### src/rtl/gyro_angle_integrator.sv
// Three-axis gyro rate integrator: averages a zero-rate bias per axis, then
// integrates bias-corrected, deadbanded rates into saturating angle accumulators.
module gyro_angle_integrator #(
  parameter int SAMPLE_DIV  = 1000000,
  parameter int CAL_SHIFT   = 6,
  parameter int DEADBAND    = 16,
  parameter int ACC_W       = 40,
  parameter int ANGLE_SHIFT = 16
) (
  input  logic        clk,
  input  logic        rst,
  input  logic [15:0] rate_x,
  input  logic [15:0] rate_y,
  input  logic [15:0] rate_z,
  input  logic        cal_req,
  input  logic        zero_req,
  output logic [15:0] angle_x,
  output logic [15:0] angle_y,
  output logic [15:0] angle_z,
  output logic [15:0] bias_x,
  output logic [15:0] bias_y,
  output logic [15:0] bias_z,
  output logic        cal_done,
  output logic        sample_valid
);

  localparam int CNT_W = $clog2(SAMPLE_DIV);
  localparam int SUM_W = CAL_SHIFT + 16;
  localparam logic [CNT_W-1:0] TICK_AT = CNT_W'(SAMPLE_DIV - 1);
  localparam logic signed [16:0] DB = 17'(DEADBAND);

  typedef enum logic {CAL, RUN} state_t;

  state_t                  state_q, state_d;
  logic [CNT_W-1:0]        cnt_q, cnt_d;
  logic [CAL_SHIFT-1:0]    cal_cnt_q, cal_cnt_d;
  logic                    cal_done_q, cal_done_d;
  logic                    sample_valid_q, sample_valid_d;
  logic signed [SUM_W-1:0] sum_q [3], sum_d [3], sum_nxt [3];
  logic signed [15:0]      bias_q [3], bias_d [3];
  logic signed [15:0]      angle_q [3], angle_d [3];
  logic signed [ACC_W-1:0] acc_q [3], acc_d [3], acc_nxt [3];
  logic signed [16:0]      diff [3];
  logic signed [15:0]      rate [3];
  logic                    tick;

  function automatic logic signed [16:0] deadband(input logic signed [16:0] d);
    deadband = (d <= DB && d >= -DB) ? 17'sd0 : d;
  endfunction

  // One extra headroom bit: the two top bits disagree only on overflow.
  function automatic logic signed [ACC_W-1:0] sat_acc(input logic signed [ACC_W:0] v);
    if (v[ACC_W] != v[ACC_W-1])
      sat_acc = v[ACC_W] ? {1'b1, {(ACC_W-1){1'b0}}} : {1'b0, {(ACC_W-1){1'b1}}};
    else
      sat_acc = v[ACC_W-1:0];
  endfunction

  function automatic logic signed [15:0] sat16(input logic signed [ACC_W-1:0] v);
    logic [ACC_W-16:0] top;
    top = v[ACC_W-1:15];
    if (&top || ~|top) sat16 = v[15:0];
    else               sat16 = v[ACC_W-1] ? 16'sh8000 : 16'sh7fff;
  endfunction

  assign rate[0] = rate_x;
  assign rate[1] = rate_y;
  assign rate[2] = rate_z;
  assign tick    = (cnt_q == TICK_AT);

  always_comb begin
    for (int i = 0; i < 3; i++) begin
      sum_nxt[i] = sum_q[i] + SUM_W'(rate[i]);
      diff[i]    = deadband(17'(rate[i]) - 17'(bias_q[i]));
      acc_nxt[i] = sat_acc((ACC_W+1)'(acc_q[i]) + (ACC_W+1)'(diff[i]));
    end
  end

  always_comb begin
    state_d        = state_q;
    cnt_d          = tick ? '0 : cnt_q + 1'b1;
    cal_cnt_d      = cal_cnt_q;
    cal_done_d     = cal_done_q;
    sample_valid_d = 1'b0;
    sum_d          = sum_q;
    bias_d         = bias_q;
    angle_d        = angle_q;
    acc_d          = acc_q;
    if (cal_req) begin
      state_d    = CAL;
      cal_done_d = 1'b0;
      cal_cnt_d  = '0;
      for (int i = 0; i < 3; i++) begin
        sum_d[i]   = '0;
        acc_d[i]   = '0;
        angle_d[i] = '0;
      end
    end else if (zero_req && state_q == RUN) begin
      for (int i = 0; i < 3; i++) begin
        acc_d[i]   = '0;
        angle_d[i] = '0;
      end
    end else if (tick && state_q == CAL) begin
      cal_cnt_d = cal_cnt_q + 1'b1;
      sum_d     = sum_nxt;
      // The final sample is folded in before the divide, not after.
      if (&cal_cnt_q) begin
        state_d    = RUN;
        cal_done_d = 1'b1;
        for (int i = 0; i < 3; i++) begin
          bias_d[i] = 16'(sum_nxt[i] >>> CAL_SHIFT);
          sum_d[i]  = '0;
        end
      end
    end else if (tick) begin
      sample_valid_d = 1'b1;
      for (int i = 0; i < 3; i++) begin
        acc_d[i]   = acc_nxt[i];
        angle_d[i] = sat16(acc_nxt[i] >>> ANGLE_SHIFT);
      end
    end
  end

  always_ff @(posedge clk) begin
    if (rst) begin
      state_q        <= CAL;
      cnt_q          <= '0;
      cal_cnt_q      <= '0;
      cal_done_q     <= 1'b0;
      sample_valid_q <= 1'b0;
      for (int i = 0; i < 3; i++) begin
        sum_q[i]   <= '0;
        bias_q[i]  <= '0;
        angle_q[i] <= '0;
        acc_q[i]   <= '0;
      end
    end else begin
      state_q        <= state_d;
      cnt_q          <= cnt_d;
      cal_cnt_q      <= cal_cnt_d;
      cal_done_q     <= cal_done_d;
      sample_valid_q <= sample_valid_d;
      for (int i = 0; i < 3; i++) begin
        sum_q[i]   <= sum_d[i];
        bias_q[i]  <= bias_d[i];
        angle_q[i] <= angle_d[i];
        acc_q[i]   <= acc_d[i];
      end
    end
  end

  assign angle_x      = angle_q[0];
  assign angle_y      = angle_q[1];
  assign angle_z      = angle_q[2];
  assign bias_x       = bias_q[0];
  assign bias_y       = bias_q[1];
  assign bias_z       = bias_q[2];
  assign cal_done     = cal_done_q;
  assign sample_valid = sample_valid_q;

endmodule

### config.mk
export PLATFORM = ihp-sg13g2
export DESIGN_NAME = gyro_angle_integrator
export DESIGN_NICKNAME = d
export VERILOG_FILES = /design/src/rtl/gyro_angle_integrator.sv
export SDC_FILE = /design/constraint.sdc
export NUM_CORES = 1
export LEC_CHECK = 0
export BUFFER_PORTS_ARGS = -buffer_cell sg13g2_buf_2
export CAP_MARGIN = 20
export CORE_ASPECT_RATIO = 0.7
export CORE_MARGIN = 30
export CORE_UTILIZATION = 42
export CTS_CLUSTER_SIZE = 8
export DETAILED_ROUTE_END_ITERATION = 8
export GPL_ROUTABILITY_DRIVEN = 0
export PLACE_DENSITY_LB_ADDON = 0.08
export SLEW_MARGIN = 20
export SYNTH_ARGS = -nofsm -noshare
export SYNTH_HDL_FRONTEND = slang
export SYNTH_SLANG_ARGS = --single-unit
### constraint.sdc
create_clock -name clk -period 4.01 [get_ports clk]
set_input_delay 0.802 -clock clk [delete_from_list [all_inputs] [get_ports clk]]
set_output_delay 0.802 -clock clk [all_outputs]
set_load 0.05 [all_outputs]
==> impl_metrics.env, run 1 <==
export IMPL_yosys_warnings=1
export IMPL_grt_pass1_wl_mm=206
export IMPL_clockRootBuffer="buf_16"
export IMPL_worstSkewPairLatency_ns=0.29
export IMPL_ys_top_cells_by_count="buf_1 (490), nand2_1 (446), o21ai_1 (420)"
export IMPL_synth_seq_cells=307
export IMPL_synth_area_mux_share_pct=1.13
export IMPL_fp_dieW_um=493
export IMPL_wl_metal2_mm=67.5
export IMPL_rsz0062_at_grt="yes"
export IMPL_wl_metal4_mm=2.87
export IMPL_dpl_cell_count=5285
export IMPL_r2r_cells=28
export IMPL_max_slew_margin_rel_pct=79.3
export IMPL_drt_pass1_iter_count=5
export IMPL_slowest_stage="nor4_1"
export IMPL_layout_setup_ws_ns=-0.106
export IMPL_ant_nets=0
export IMPL_antenna_found_initial=0
export IMPL_fmax_ghz=0.243
export IMPL_ys_types=43
export IMPL_grt_max_degree=9
export IMPL_cap_violations=0
export IMPL_cts_htree_levels=3
export IMPL_ff2ff_setup_slack_ns=0.12
export IMPL_vias=32451
export IMPL_port_buffers=149
export IMPL_ys_flop_type="dfrbpq_1"
export IMPL_start_util_pct=42.1
export IMPL_diodes=0
export IMPL_synth_most_common_cell="buf_1"
export IMPL_synth_top_area_share_pct=27.3
export IMPL_synthXorXnorAreaFrac_pct=7.05
export IMPL_drive_gt1_share_pct=8.82
export IMPL_avgSynthCellArea_um2=12.3
export IMPL_status="finished, violations left"
export IMPL_start_kind="input port"
export IMPL_setup_worst_path_end_class="flip-flop"
export IMPL_synth_comb_area_leader="simple AND/OR/NAND/NOR gates"
export IMPL_ys_seq_area_share_pct=27.3
export IMPL_totalWireLength_mm=134
export IMPL_gr_total_overflow=0
export IMPL_dpl_cell_area_um2=60700
export IMPL_syn2layout_area_growth_pct=17.9
export IMPL_worst_pin_slew_ns=0.520
export IMPL_finalClockSkew_ns=0.00829
export IMPL_ir_drop_uv=4710
export IMPL_hp_class="flip-flop to flip-flop"
export IMPL_dieArea_um2=179000
export IMPL_slew_viol_final=0
export IMPL_fanout_violations=0
export IMPL_fp_coreArea_um2=131000
export IMPL_power_density_nw_per_um2=120
export IMPL_dr_wl_metal3_mm=63.7
export IMPL_layoutNonFillerInstCount=5452
export IMPL_drtIter0Drc=1619
export IMPL_place_hpwl_mm=109
export IMPL_cp_startpoint="rate_y[0]"
export IMPL_netlist_area_um2=55000
export IMPL_numCtsBuffers=48
export IMPL_grt_total_usage_pct=9.34
export IMPL_first_global_vias=32240
export IMPL_finalCritPeriodShare_pct=103
export IMPL_hold_viol=0
export IMPL_synth_area_top_cells="dfrbpq_1 (27%), o21ai_1 (6.9%), buf_1 (6.5%), nand2_1 (5.9%), a21oi_1 (5.7%)"
export IMPL_synth_simple_area_share_pct=33.1
export IMPL_min_period_ns=4.12
export IMPL_cp_data_arrival_time_ns=4.26
export IMPL_crit_fanout=8
export IMPL_route_detailed_drc=0
export IMPL_setup_violations=20
export IMPL_tap_cell_count=0
export IMPL_cts_tree="done"
export IMPL_leakage_nw=4350
export IMPL_crit_path_end="angle_y[1]"
export IMPL_cts_sink_count=307
export IMPL_wl_per_cell_um=24.6
export IMPL_finalInstanceArea_um2=64800
export IMPL_cp_required_ns=4.16
export IMPL_worstHoldStart="angle_y[14]"
export IMPL_rows=80
export IMPL_final_nets=5504
export IMPL_reg2reg_from="bias_y[0]"
export IMPL_clk_pin_slew_worst_paths_ns=0.02
export IMPL_clockBufferDepth=3
export IMPL_viasPerCell=5.95
export IMPL_critPathMaxStageDelay_ns=0.22
export IMPL_synth_compound_area_share_pct=19.0
export IMPL_r2r_end="angle_y[1]"
export IMPL_syn_inst=4472
export IMPL_die_y_um=363
export IMPL_yosysTopAreaCell="dfrbpq_1"
export IMPL_design_portCount=150
export IMPL_violations="negative setup slack"
export IMPL_critPathKind="input port to flip-flop"
what timing repair did:
action | 4_1_cts | 5_1_grt
pin swaps | 2 | 171
setup buffers | 3 | 115
hold buffers | 0 | 0
cloned | 0 | 0
resized for setup | 1 | 150
setup endpoints to repair | 18 | 128
placed cells by master (no fill, tap or decap), types with 90 or more instances in the layout:
cell type  count
inv_1        115
a221oi_1      90
a21oi_1      330
nand4_1       92
xnor2_1      187
nand3_1      136
nor3_1       178
nand2_1      444
a22oi_1       91
tiehi        307
dfrbpq_1     307
nor2b_1      112
o21ai_1      420
nor2_1       398
and2_1       101
buf_2        235
nand2b_1     122
buf_1       1007
area by class of cell:
| type | count | area, µm² |
|---|---|---|
| multi-input cells | 3357 | 33600 |
| fillers | 8159 | 65800 |
| flip-flops and latches | 307 | 15000 |
| tie cells | 307 | 2230 |
| repair buffers | 1311 | 11000 |
| clock buffers | 50 | 2270 |
| inverters | 120 | 666 |
stage by stage:
step / hold WS (ns) / setup slack [ns] / power [mW] / TNS (ns) / util, %
after floorplan: 0.289 / -0.0727 / 4.74 / -1.47 / -
after global placement: 0.274 / -0.338 / 4.96 / -19.78 / 46.4
after detailed placement: 0.274 / -0.415 / 4.97 / -27.23 / 46.4
after CTS: 0.281 / 0.00273 / 7.80 / 0 / 48.2
after global routing: 0.296 / -0.211 / 8.05 / -9.85 / 49.6
final: 0.279 / -0.106 / 7.81 / -1.14 / 49.6
state kept, by name (all words and copies together) (netlist names), 6 cells and up:
name and cells:
cnt_q 20, angle_y 16, bias_y 16, bias_x 16
sum_q 66, acc_q 117, cal_cnt_q 6, bias_z 16
angle_z 16, angle_x 16
worst max-delay path: cells and delay by family:
| family | cells | cell delay, ns |
|---|---|---|
| simple gates | 10 | 1.42 |
| buf+inv | 10 | 1.04 |
| compound gates | 9 | 0.99 |
worst min path at each step:
stage	to	slack [ns]	cells after the start
3_5_place_dp	angle_x[5]	0.27	2
4_1_cts	angle_x[5]	0.28	2
2_1_floorplan	sum_q[64]	0.29	2
6_report	angle_y[14]	0.28	2
3_3_place_gp	angle_x[5]	0.27	2
5_1_grt	angle_y[2]	0.30	2
cell families (layout without fill, tap and decap cells):
group	count (synthesis)	count (layout)
XOR/XNOR	267	267
other	1	307
multiplexers	34	34
buffers and inverters	807	1481
AND/OR/NAND/NOR	2014	2014
AO/OA/AOI/OAI	1042	1042
flip-flops	307	307
report_power, final:
part | internal, mW | switching, mW
Combinational | 0.354 | 0.481
Sequential | 4.15 | 0.00120
Clock | 1.81 | 1.00
per-layer routing:
metal	up-vias	part of all wire, %	global-route usage [%]
Metal5	-	0.095	0
Metal4	13	2.1	0.00930
Metal3	592	47	16.5
Metal2	14824	50	21.2
Metal1	17022	-	-
Power figures use the tool's default switching activity.
==> run 2: changes to the inputs <==
--- a/config.mk
+++ b/config.mk
@@ -5,13 +5,13 @@
 export SDC_FILE = /design/constraint.sdc
 export NUM_CORES = 1
 export LEC_CHECK = 0
-export BUFFER_PORTS_ARGS = -buffer_cell sg13g2_buf_2
 export CAP_MARGIN = 20
 export CORE_ASPECT_RATIO = 0.7
 export CORE_MARGIN = 30
 export CORE_UTILIZATION = 42
 export CTS_CLUSTER_SIZE = 8
 export DETAILED_ROUTE_END_ITERATION = 8
+export DONT_BUFFER_PORTS = 1
 export GPL_ROUTABILITY_DRIVEN = 0
 export PLACE_DENSITY_LB_ADDON = 0.08
 export SLEW_MARGIN = 20
==> constraint.sdc (replaced) <==
create_clock -name clk -period 4.89 [get_ports clk]
set_input_delay 0.978 -clock clk [delete_from_list [all_inputs] [get_ports clk]]
set_output_delay 0.978 -clock clk [all_outputs]
set_load 0.05 [all_outputs]
==> impl_metrics.env, run 2 (synthesis results as in run 1) <==
export IMPL_r2r_end="angle_x[3]"
export IMPL_dpl_cell_count=4424
export IMPL_grt_max_degree=52
export IMPL_grt_total_usage_pct=8.92
export IMPL_max_slew_margin_rel_pct=74.4
export IMPL_cts_htree_levels=3
export IMPL_crit_path_end="angle_x[3]"
export IMPL_ant_nets=0
export IMPL_crit_buf_inv=6
export IMPL_min_period_ns=4.49
export IMPL_hp_class="flip-flop to flip-flop"
export IMPL_fp_coreArea_um2=131000
export IMPL_tap_cell_count=0
export IMPL_worst_pin_slew_ns=0.642
export IMPL_cp_depth=23
export IMPL_drive_gt1_share_pct=2.75
export IMPL_multi_input_area_um2=33200
export IMPL_ir_drop_uv=7980
export IMPL_fmax_ghz=0.222
export IMPL_finalCoreUtilization_pct=42.8
export IMPL_critPathKind="input port to flip-flop"
export IMPL_drt_pass1_iter_count=5
export IMPL_totalWireLength_mm=126
export IMPL_first_global_vias=29330
export IMPL_slowest_stage="or4_1"
export IMPL_setup_worst_path_end_class="flip-flop"
export IMPL_r2r_cells=22
export IMPL_crit_fanout=8
export IMPL_finalClockSkew_ns=0.0106
export IMPL_cts_tree="done"
export IMPL_gr_total_overflow=0
export IMPL_cp_top_family="simple AND/OR/NAND/NOR gates"
export IMPL_grt_pass1_wl_mm=195
export IMPL_fanout_violations=0
export IMPL_dieArea_um2=179000
export IMPL_vias=29033
export IMPL_crit_chain="nor2b_1 > inv_1 > a21o_2 > a21oi_2 > buf_1 > a221oi_1 > o21ai_1 > nand2_1 > and4_1 > a22oi_1 > nand4_1 > or4_1 > a21o_2 > buf_1 > a21oi_1 > nand2b_1 > nand2_1 > or4_1 > o21ai_1 > buf_2 > buf_8 > a221oi_1 > inv_1"
export IMPL_place_hpwl_mm=102
export IMPL_leakage_nw=4820
export IMPL_start_kind="input port"
export IMPL_cts_sink_count=307
export IMPL_setup_tns_ns=0
export IMPL_rsz0062_at_grt="no"
export IMPL_drtIter0Drc=1399
export IMPL_layoutNonFillerInstCount=4477
export IMPL_port_buffers=0
export IMPL_setup_violations=0
export IMPL_start_util_pct=42.1
export IMPL_cp_startpoint="rate_x[2]"
export IMPL_largest_register="acc_q"
export IMPL_design_portCount=150
export IMPL_fillers=8467
export IMPL_clockRootBuffer="buf_16"
export IMPL_largestRegisters="acc_q: 117 flops, sum_q: 66 flops, cnt_q: 20 flops"
export IMPL_syn2layout_area_growth_pct=1.58
export IMPL_power_density_nw_per_um2=111
export IMPL_clk_pin_slew_worst_paths_ns=0.03
export IMPL_rows=80
export IMPL_numCtsBuffers=48
export IMPL_die_y_um=363
export IMPL_cp_data_arrival_time_ns=4.66
export IMPL_clockBufferDepth=3
export IMPL_ctsHoldBuffers=0
export IMPL_reg2reg_from="bias_x[0]"
export IMPL_finalCritPeriodShare_pct=91.9
export IMPL_cp_required_ns=5.05
export IMPL_ctsResizeCount=0
export IMPL_ff2ff_setup_slack_ns=0.56
export IMPL_largest_register_ffs=117
export IMPL_hold_viol=0
export IMPL_register_area_um2=15000
export IMPL_final_cell_mix="nand2_1 (446), o21ai_1 (420), nor2_1 (415)"
export IMPL_antenna_found_initial=0
export IMPL_viasPerCell=6.48
export IMPL_worstSkewPairLatency_ns=0.29
export IMPL_critPathMaxStageDelay_ns=0.28
export IMPL_diodes=0
export IMPL_final_common_cell="nand2_1"
export IMPL_status="complete, no violations"
export IMPL_final_nets=4528
export IMPL_route_detailed_drc=0
export IMPL_fp_dieW_um=493
export IMPL_wl_per_cell_um=28.3
export IMPL_cap_violations=0
export IMPL_slew_viol_final=0
run 2: changes by cell type in the layout (fill, tap and decap cells not counted), sizes merged:
cell  change
inv       +2
buf     -977
run 2: worst register-to-register path: stages (launching register included):
cell and delay (ns):
dfrbpq_1 0.39, nor2b_2 0.20, a21o_1 0.15, a21o_2 0.16
a21oi_2 0.14, a221oi_1 0.36, o21ai_1 0.19, a221oi_1 0.19
nand4_1 0.24, buf_1 0.13, o21ai_1 0.12, xnor2_1 0.15
and4_1 0.13, a221oi_1 0.42, mux2_1 0.26, xnor2_1 0.08
nand2_1 0.11, or4_1 0.23, o21ai_1 0.16, buf_2 0.18
buf_8 0.11, a221oi_1 0.07, inv_1 0.05
run 2: power by group:
| group | internal, mW | switching, mW |
|---|---|---|
| sequential | 3.40 | 0.000975 |
| clock | 1.46 | 0.811 |
| combinational | 0.182 | 0.314 |
| total | 5.05 | 1.13 |
run 2: metrics by stage:
stage,hold WS [ns],setup WS [ns],power [mW],instance area (µm²)
3_5_place_dp,0.300,0.00485,3.92,53600
4_1_cts,0.307,0.325,6.21,55900
2_1_floorplan,0.289,0.590,3.89,57200
5_1_grt,0.336,0.140,6.37,55900
3_3_place_gp,0.296,0.0662,3.92,53600
6_report,0.303,0.395,6.18,55900
run 2: layout make-up:
cell class,count,share of cell area [%]
clock inverters,2,0.0292
flip-flops and latches,307,26.9
clock buffers,49,3.98
tie cells,307,3.99
multi-input cells,3357,59.3
repair buffers,335,4.55
inverters,120,1.19
run 2: worst min path at each step:
| stage | start | endpoint | slack [ns] | cells after the start |
|---|---|---|---|---|
| 6_report | cnt_q[0] | cnt_q[0] | 0.30 | 1 |
| 2_1_floorplan | sum_q[64] | sum_q[64] | 0.29 | 2 |
| 3_5_place_dp | cnt_q[0] | cnt_q[0] | 0.30 | 1 |
| 5_1_grt | cnt_q[0] | cnt_q[0] | 0.34 | 1 |
| 4_1_cts | cnt_q[0] | cnt_q[0] | 0.31 | 1 |
| 3_3_place_gp | cnt_q[0] | cnt_q[0] | 0.30 | 1 |
run 2: timing repair:
action | 4_1_cts | 5_1_grt
hold endpoints to repair | 0 | 0
setup buffers | 0 | 2
setup endpoints to repair | 0 | 9
run 2: routing by layer:
metal   wire length [µm]  vias up  GRT usage (%)
Metal1                 -    15044              -
Metal2             62400    13534           20.1
Metal4              2670        4              0
Metal5                33        -              0
Metal3             61300      451           16.0
==> run 3: changes to the inputs <==
--- a/config.mk
+++ b/config.mk
@@ -6,6 +6,8 @@
 export NUM_CORES = 1
 export LEC_CHECK = 0
 export CAP_MARGIN = 20
+export CELL_PAD_IN_SITES_DETAIL_PLACEMENT = 0
+export CELL_PAD_IN_SITES_GLOBAL_PLACEMENT = 1
 export CORE_ASPECT_RATIO = 0.7
 export CORE_MARGIN = 30
 export CORE_UTILIZATION = 42
==> impl_metrics.env, run 3 (synthesis results as in run 1) <==
export IMPL_power_density_nw_per_um2=111
export IMPL_finalCritPeriodShare_pct=92.7
export IMPL_cp_required_ns=5.04
export IMPL_port_buffers=0
export IMPL_final_nets=4536
export IMPL_gr_total_overflow=0
export IMPL_grt_max_degree=52
export IMPL_multi_input_area_um2=33200
export IMPL_drt_pass1_iter_count=5
export IMPL_max_slew_margin_rel_pct=79.1
export IMPL_dp_slack_ns=0.0631
export IMPL_final_cell_mix="nand2_1 (446), o21ai_1 (420), nor2_1 (415)"
export IMPL_register_area_um2=15000
export IMPL_final_common_cell="nand2_1"
export IMPL_first_global_vias=29539
export IMPL_worstSkewPairLatency_ns=0.29
export IMPL_finalClockSkew_ns=0.00887
export IMPL_setup_violations=0
export IMPL_layout_setup_ws_ns=0.355
export IMPL_min_period_ns=4.53
export IMPL_die_y_um=363
export IMPL_place_hpwl_mm=104
export IMPL_route_detailed_drc=0
export IMPL_ant_nets=0
export IMPL_drtIter0Drc=1460
export IMPL_setup_tns_ns=0
export IMPL_grt_total_usage_pct=9.17
export IMPL_slowest_stage="a221oi_1"
export IMPL_largest_register_ffs=117
export IMPL_crit_chain="nor2b_2 > a221oi_1 > o21ai_1 > a21o_1 > nand3_1 > and3_1 > a221oi_1 > buf_1 > or4_1 > a21oi_1 > nor4_1 > or4_1 > nand3_1 > nor4_2 > or3_1 > nand3_1 > or3_1 > a21oi_1 > o21ai_1 > buf_1 > o21ai_1"
export IMPL_crit_fanout=8
export IMPL_setup_worst_path_end_class="flip-flop"
export IMPL_rows=80
export IMPL_vias=29284
export IMPL_fanout_violations=0
export IMPL_cts_setup_buffers=0
export IMPL_cts_tree="done"
export IMPL_wl_per_cell_um=28.9
export IMPL_design_portCount=150
export IMPL_totalWireLength_mm=130
export IMPL_clk_pin_slew_worst_paths_ns=0.02
export IMPL_largestRegisters="acc_q: 117 flops, sum_q: 66 flops, cnt_q: 20 flops"
export IMPL_ctsResizeCount=0
export IMPL_drive_gt1_share_pct=2.72
export IMPL_critPathMaxStageDelay_ns=0.37
export IMPL_cp_data_arrival_time_ns=4.69
export IMPL_slew_viol_final=0
export IMPL_hold_viol=0
export IMPL_largest_register="acc_q"
export IMPL_tap_cell_count=0
export IMPL_fp_coreArea_um2=131000
export IMPL_leakage_nw=4830
export IMPL_hp_class="flip-flop to flip-flop"
export IMPL_ir_drop_uv=2930
export IMPL_rsz0062_at_grt="no"
export IMPL_cts_htree_levels=3
export IMPL_clockBufferDepth=3
export IMPL_ctsHoldBuffers=0
export IMPL_cts_sink_count=307
export IMPL_worst_pin_slew_ns=0.525
export IMPL_grt_pass1_wl_mm=199
export IMPL_numCtsBuffers=48
export IMPL_status="complete, no violations"
export IMPL_critPathKind="input port to flip-flop"
export IMPL_syn2layout_area_growth_pct=1.65
export IMPL_fmax_ghz=0.221
export IMPL_dieArea_um2=179000
export IMPL_viasPerCell=6.53
export IMPL_fillers=8443
export IMPL_diodes=0
export IMPL_ff2ff_setup_slack_ns=0.50
export IMPL_start_util_pct=42.1
export IMPL_cap_violations=0
export IMPL_clockRootBuffer="buf_16"
export IMPL_antenna_found_initial=0
export IMPL_start_kind="input port"
export IMPL_fp_dieW_um=493
## run 3: cell types whose count changed in the layout (fill, tap and decap cells not counted), sizes merged
cell / previous run / this run
buf: 384 / 392
## run 3: layer usage
metal	vias up	share of wire [%]	track usage, %	routed length, µm
Metal4	15	2.3	0.0884	2960
Metal1	15072	-	-	-
Metal2	13709	49	20.4	63100
Metal5	-	0.10	0	135
Metal3	488	49	16.5	63400
## run 3: layout make-up
| class | count | area share, % |
|---|---|---|
| Multi-Input combinational cell | 3357 | 59.3 |
| Timing Repair Buffer | 343 | 4.62 |
| Tie cell | 307 | 3.98 |
| Inverter | 120 | 1.19 |
| Sequential cell | 307 | 26.9 |
| Clock buffer | 49 | 3.97 |
| Clock inverter | 2 | 0.0292 |
## run 3: final timing paths
path                      to  cells after the start      start
setup / recovery  angle_y[9]                     21  rate_y[0]
hold / removal      cnt_q[0]                      1   cnt_q[0]
setup reg to reg  angle_y[9]                     21  bias_y[0]
hold reg to reg     cnt_q[0]                      1   cnt_q[0]
## run 3: worst max-delay path: cells and delay by family
kind	cells	cell delay, ns
and+or+nand+nor	11	1.82
buffers and inverters	2	0.40
AOI/OAI and AO/OA	8	1.50
## run 3: power by group
part	internal (mW)	switching (mW)	total [mW]
clock network	1.46	0.833	2.30
logic	0.183	0.317	0.500
registers	3.40	0.000991	3.41
total	5.05	1.15	6.20
## run 3: through the flow
stage	utilization, %	total power, mW	hold WS [ns]	instance area (µm²)	instances
floorplan	-	3.89	0.289	57200	4778
global route	42.8	6.39	0.333	55900	4485
global placement	41.1	3.93	0.288	53700	4431
detailed placement	41.1	3.92	0.303	53700	4431
CTS	42.8	6.23	0.310	55900	4482
finish	42.8	6.20	0.305	55900	4485
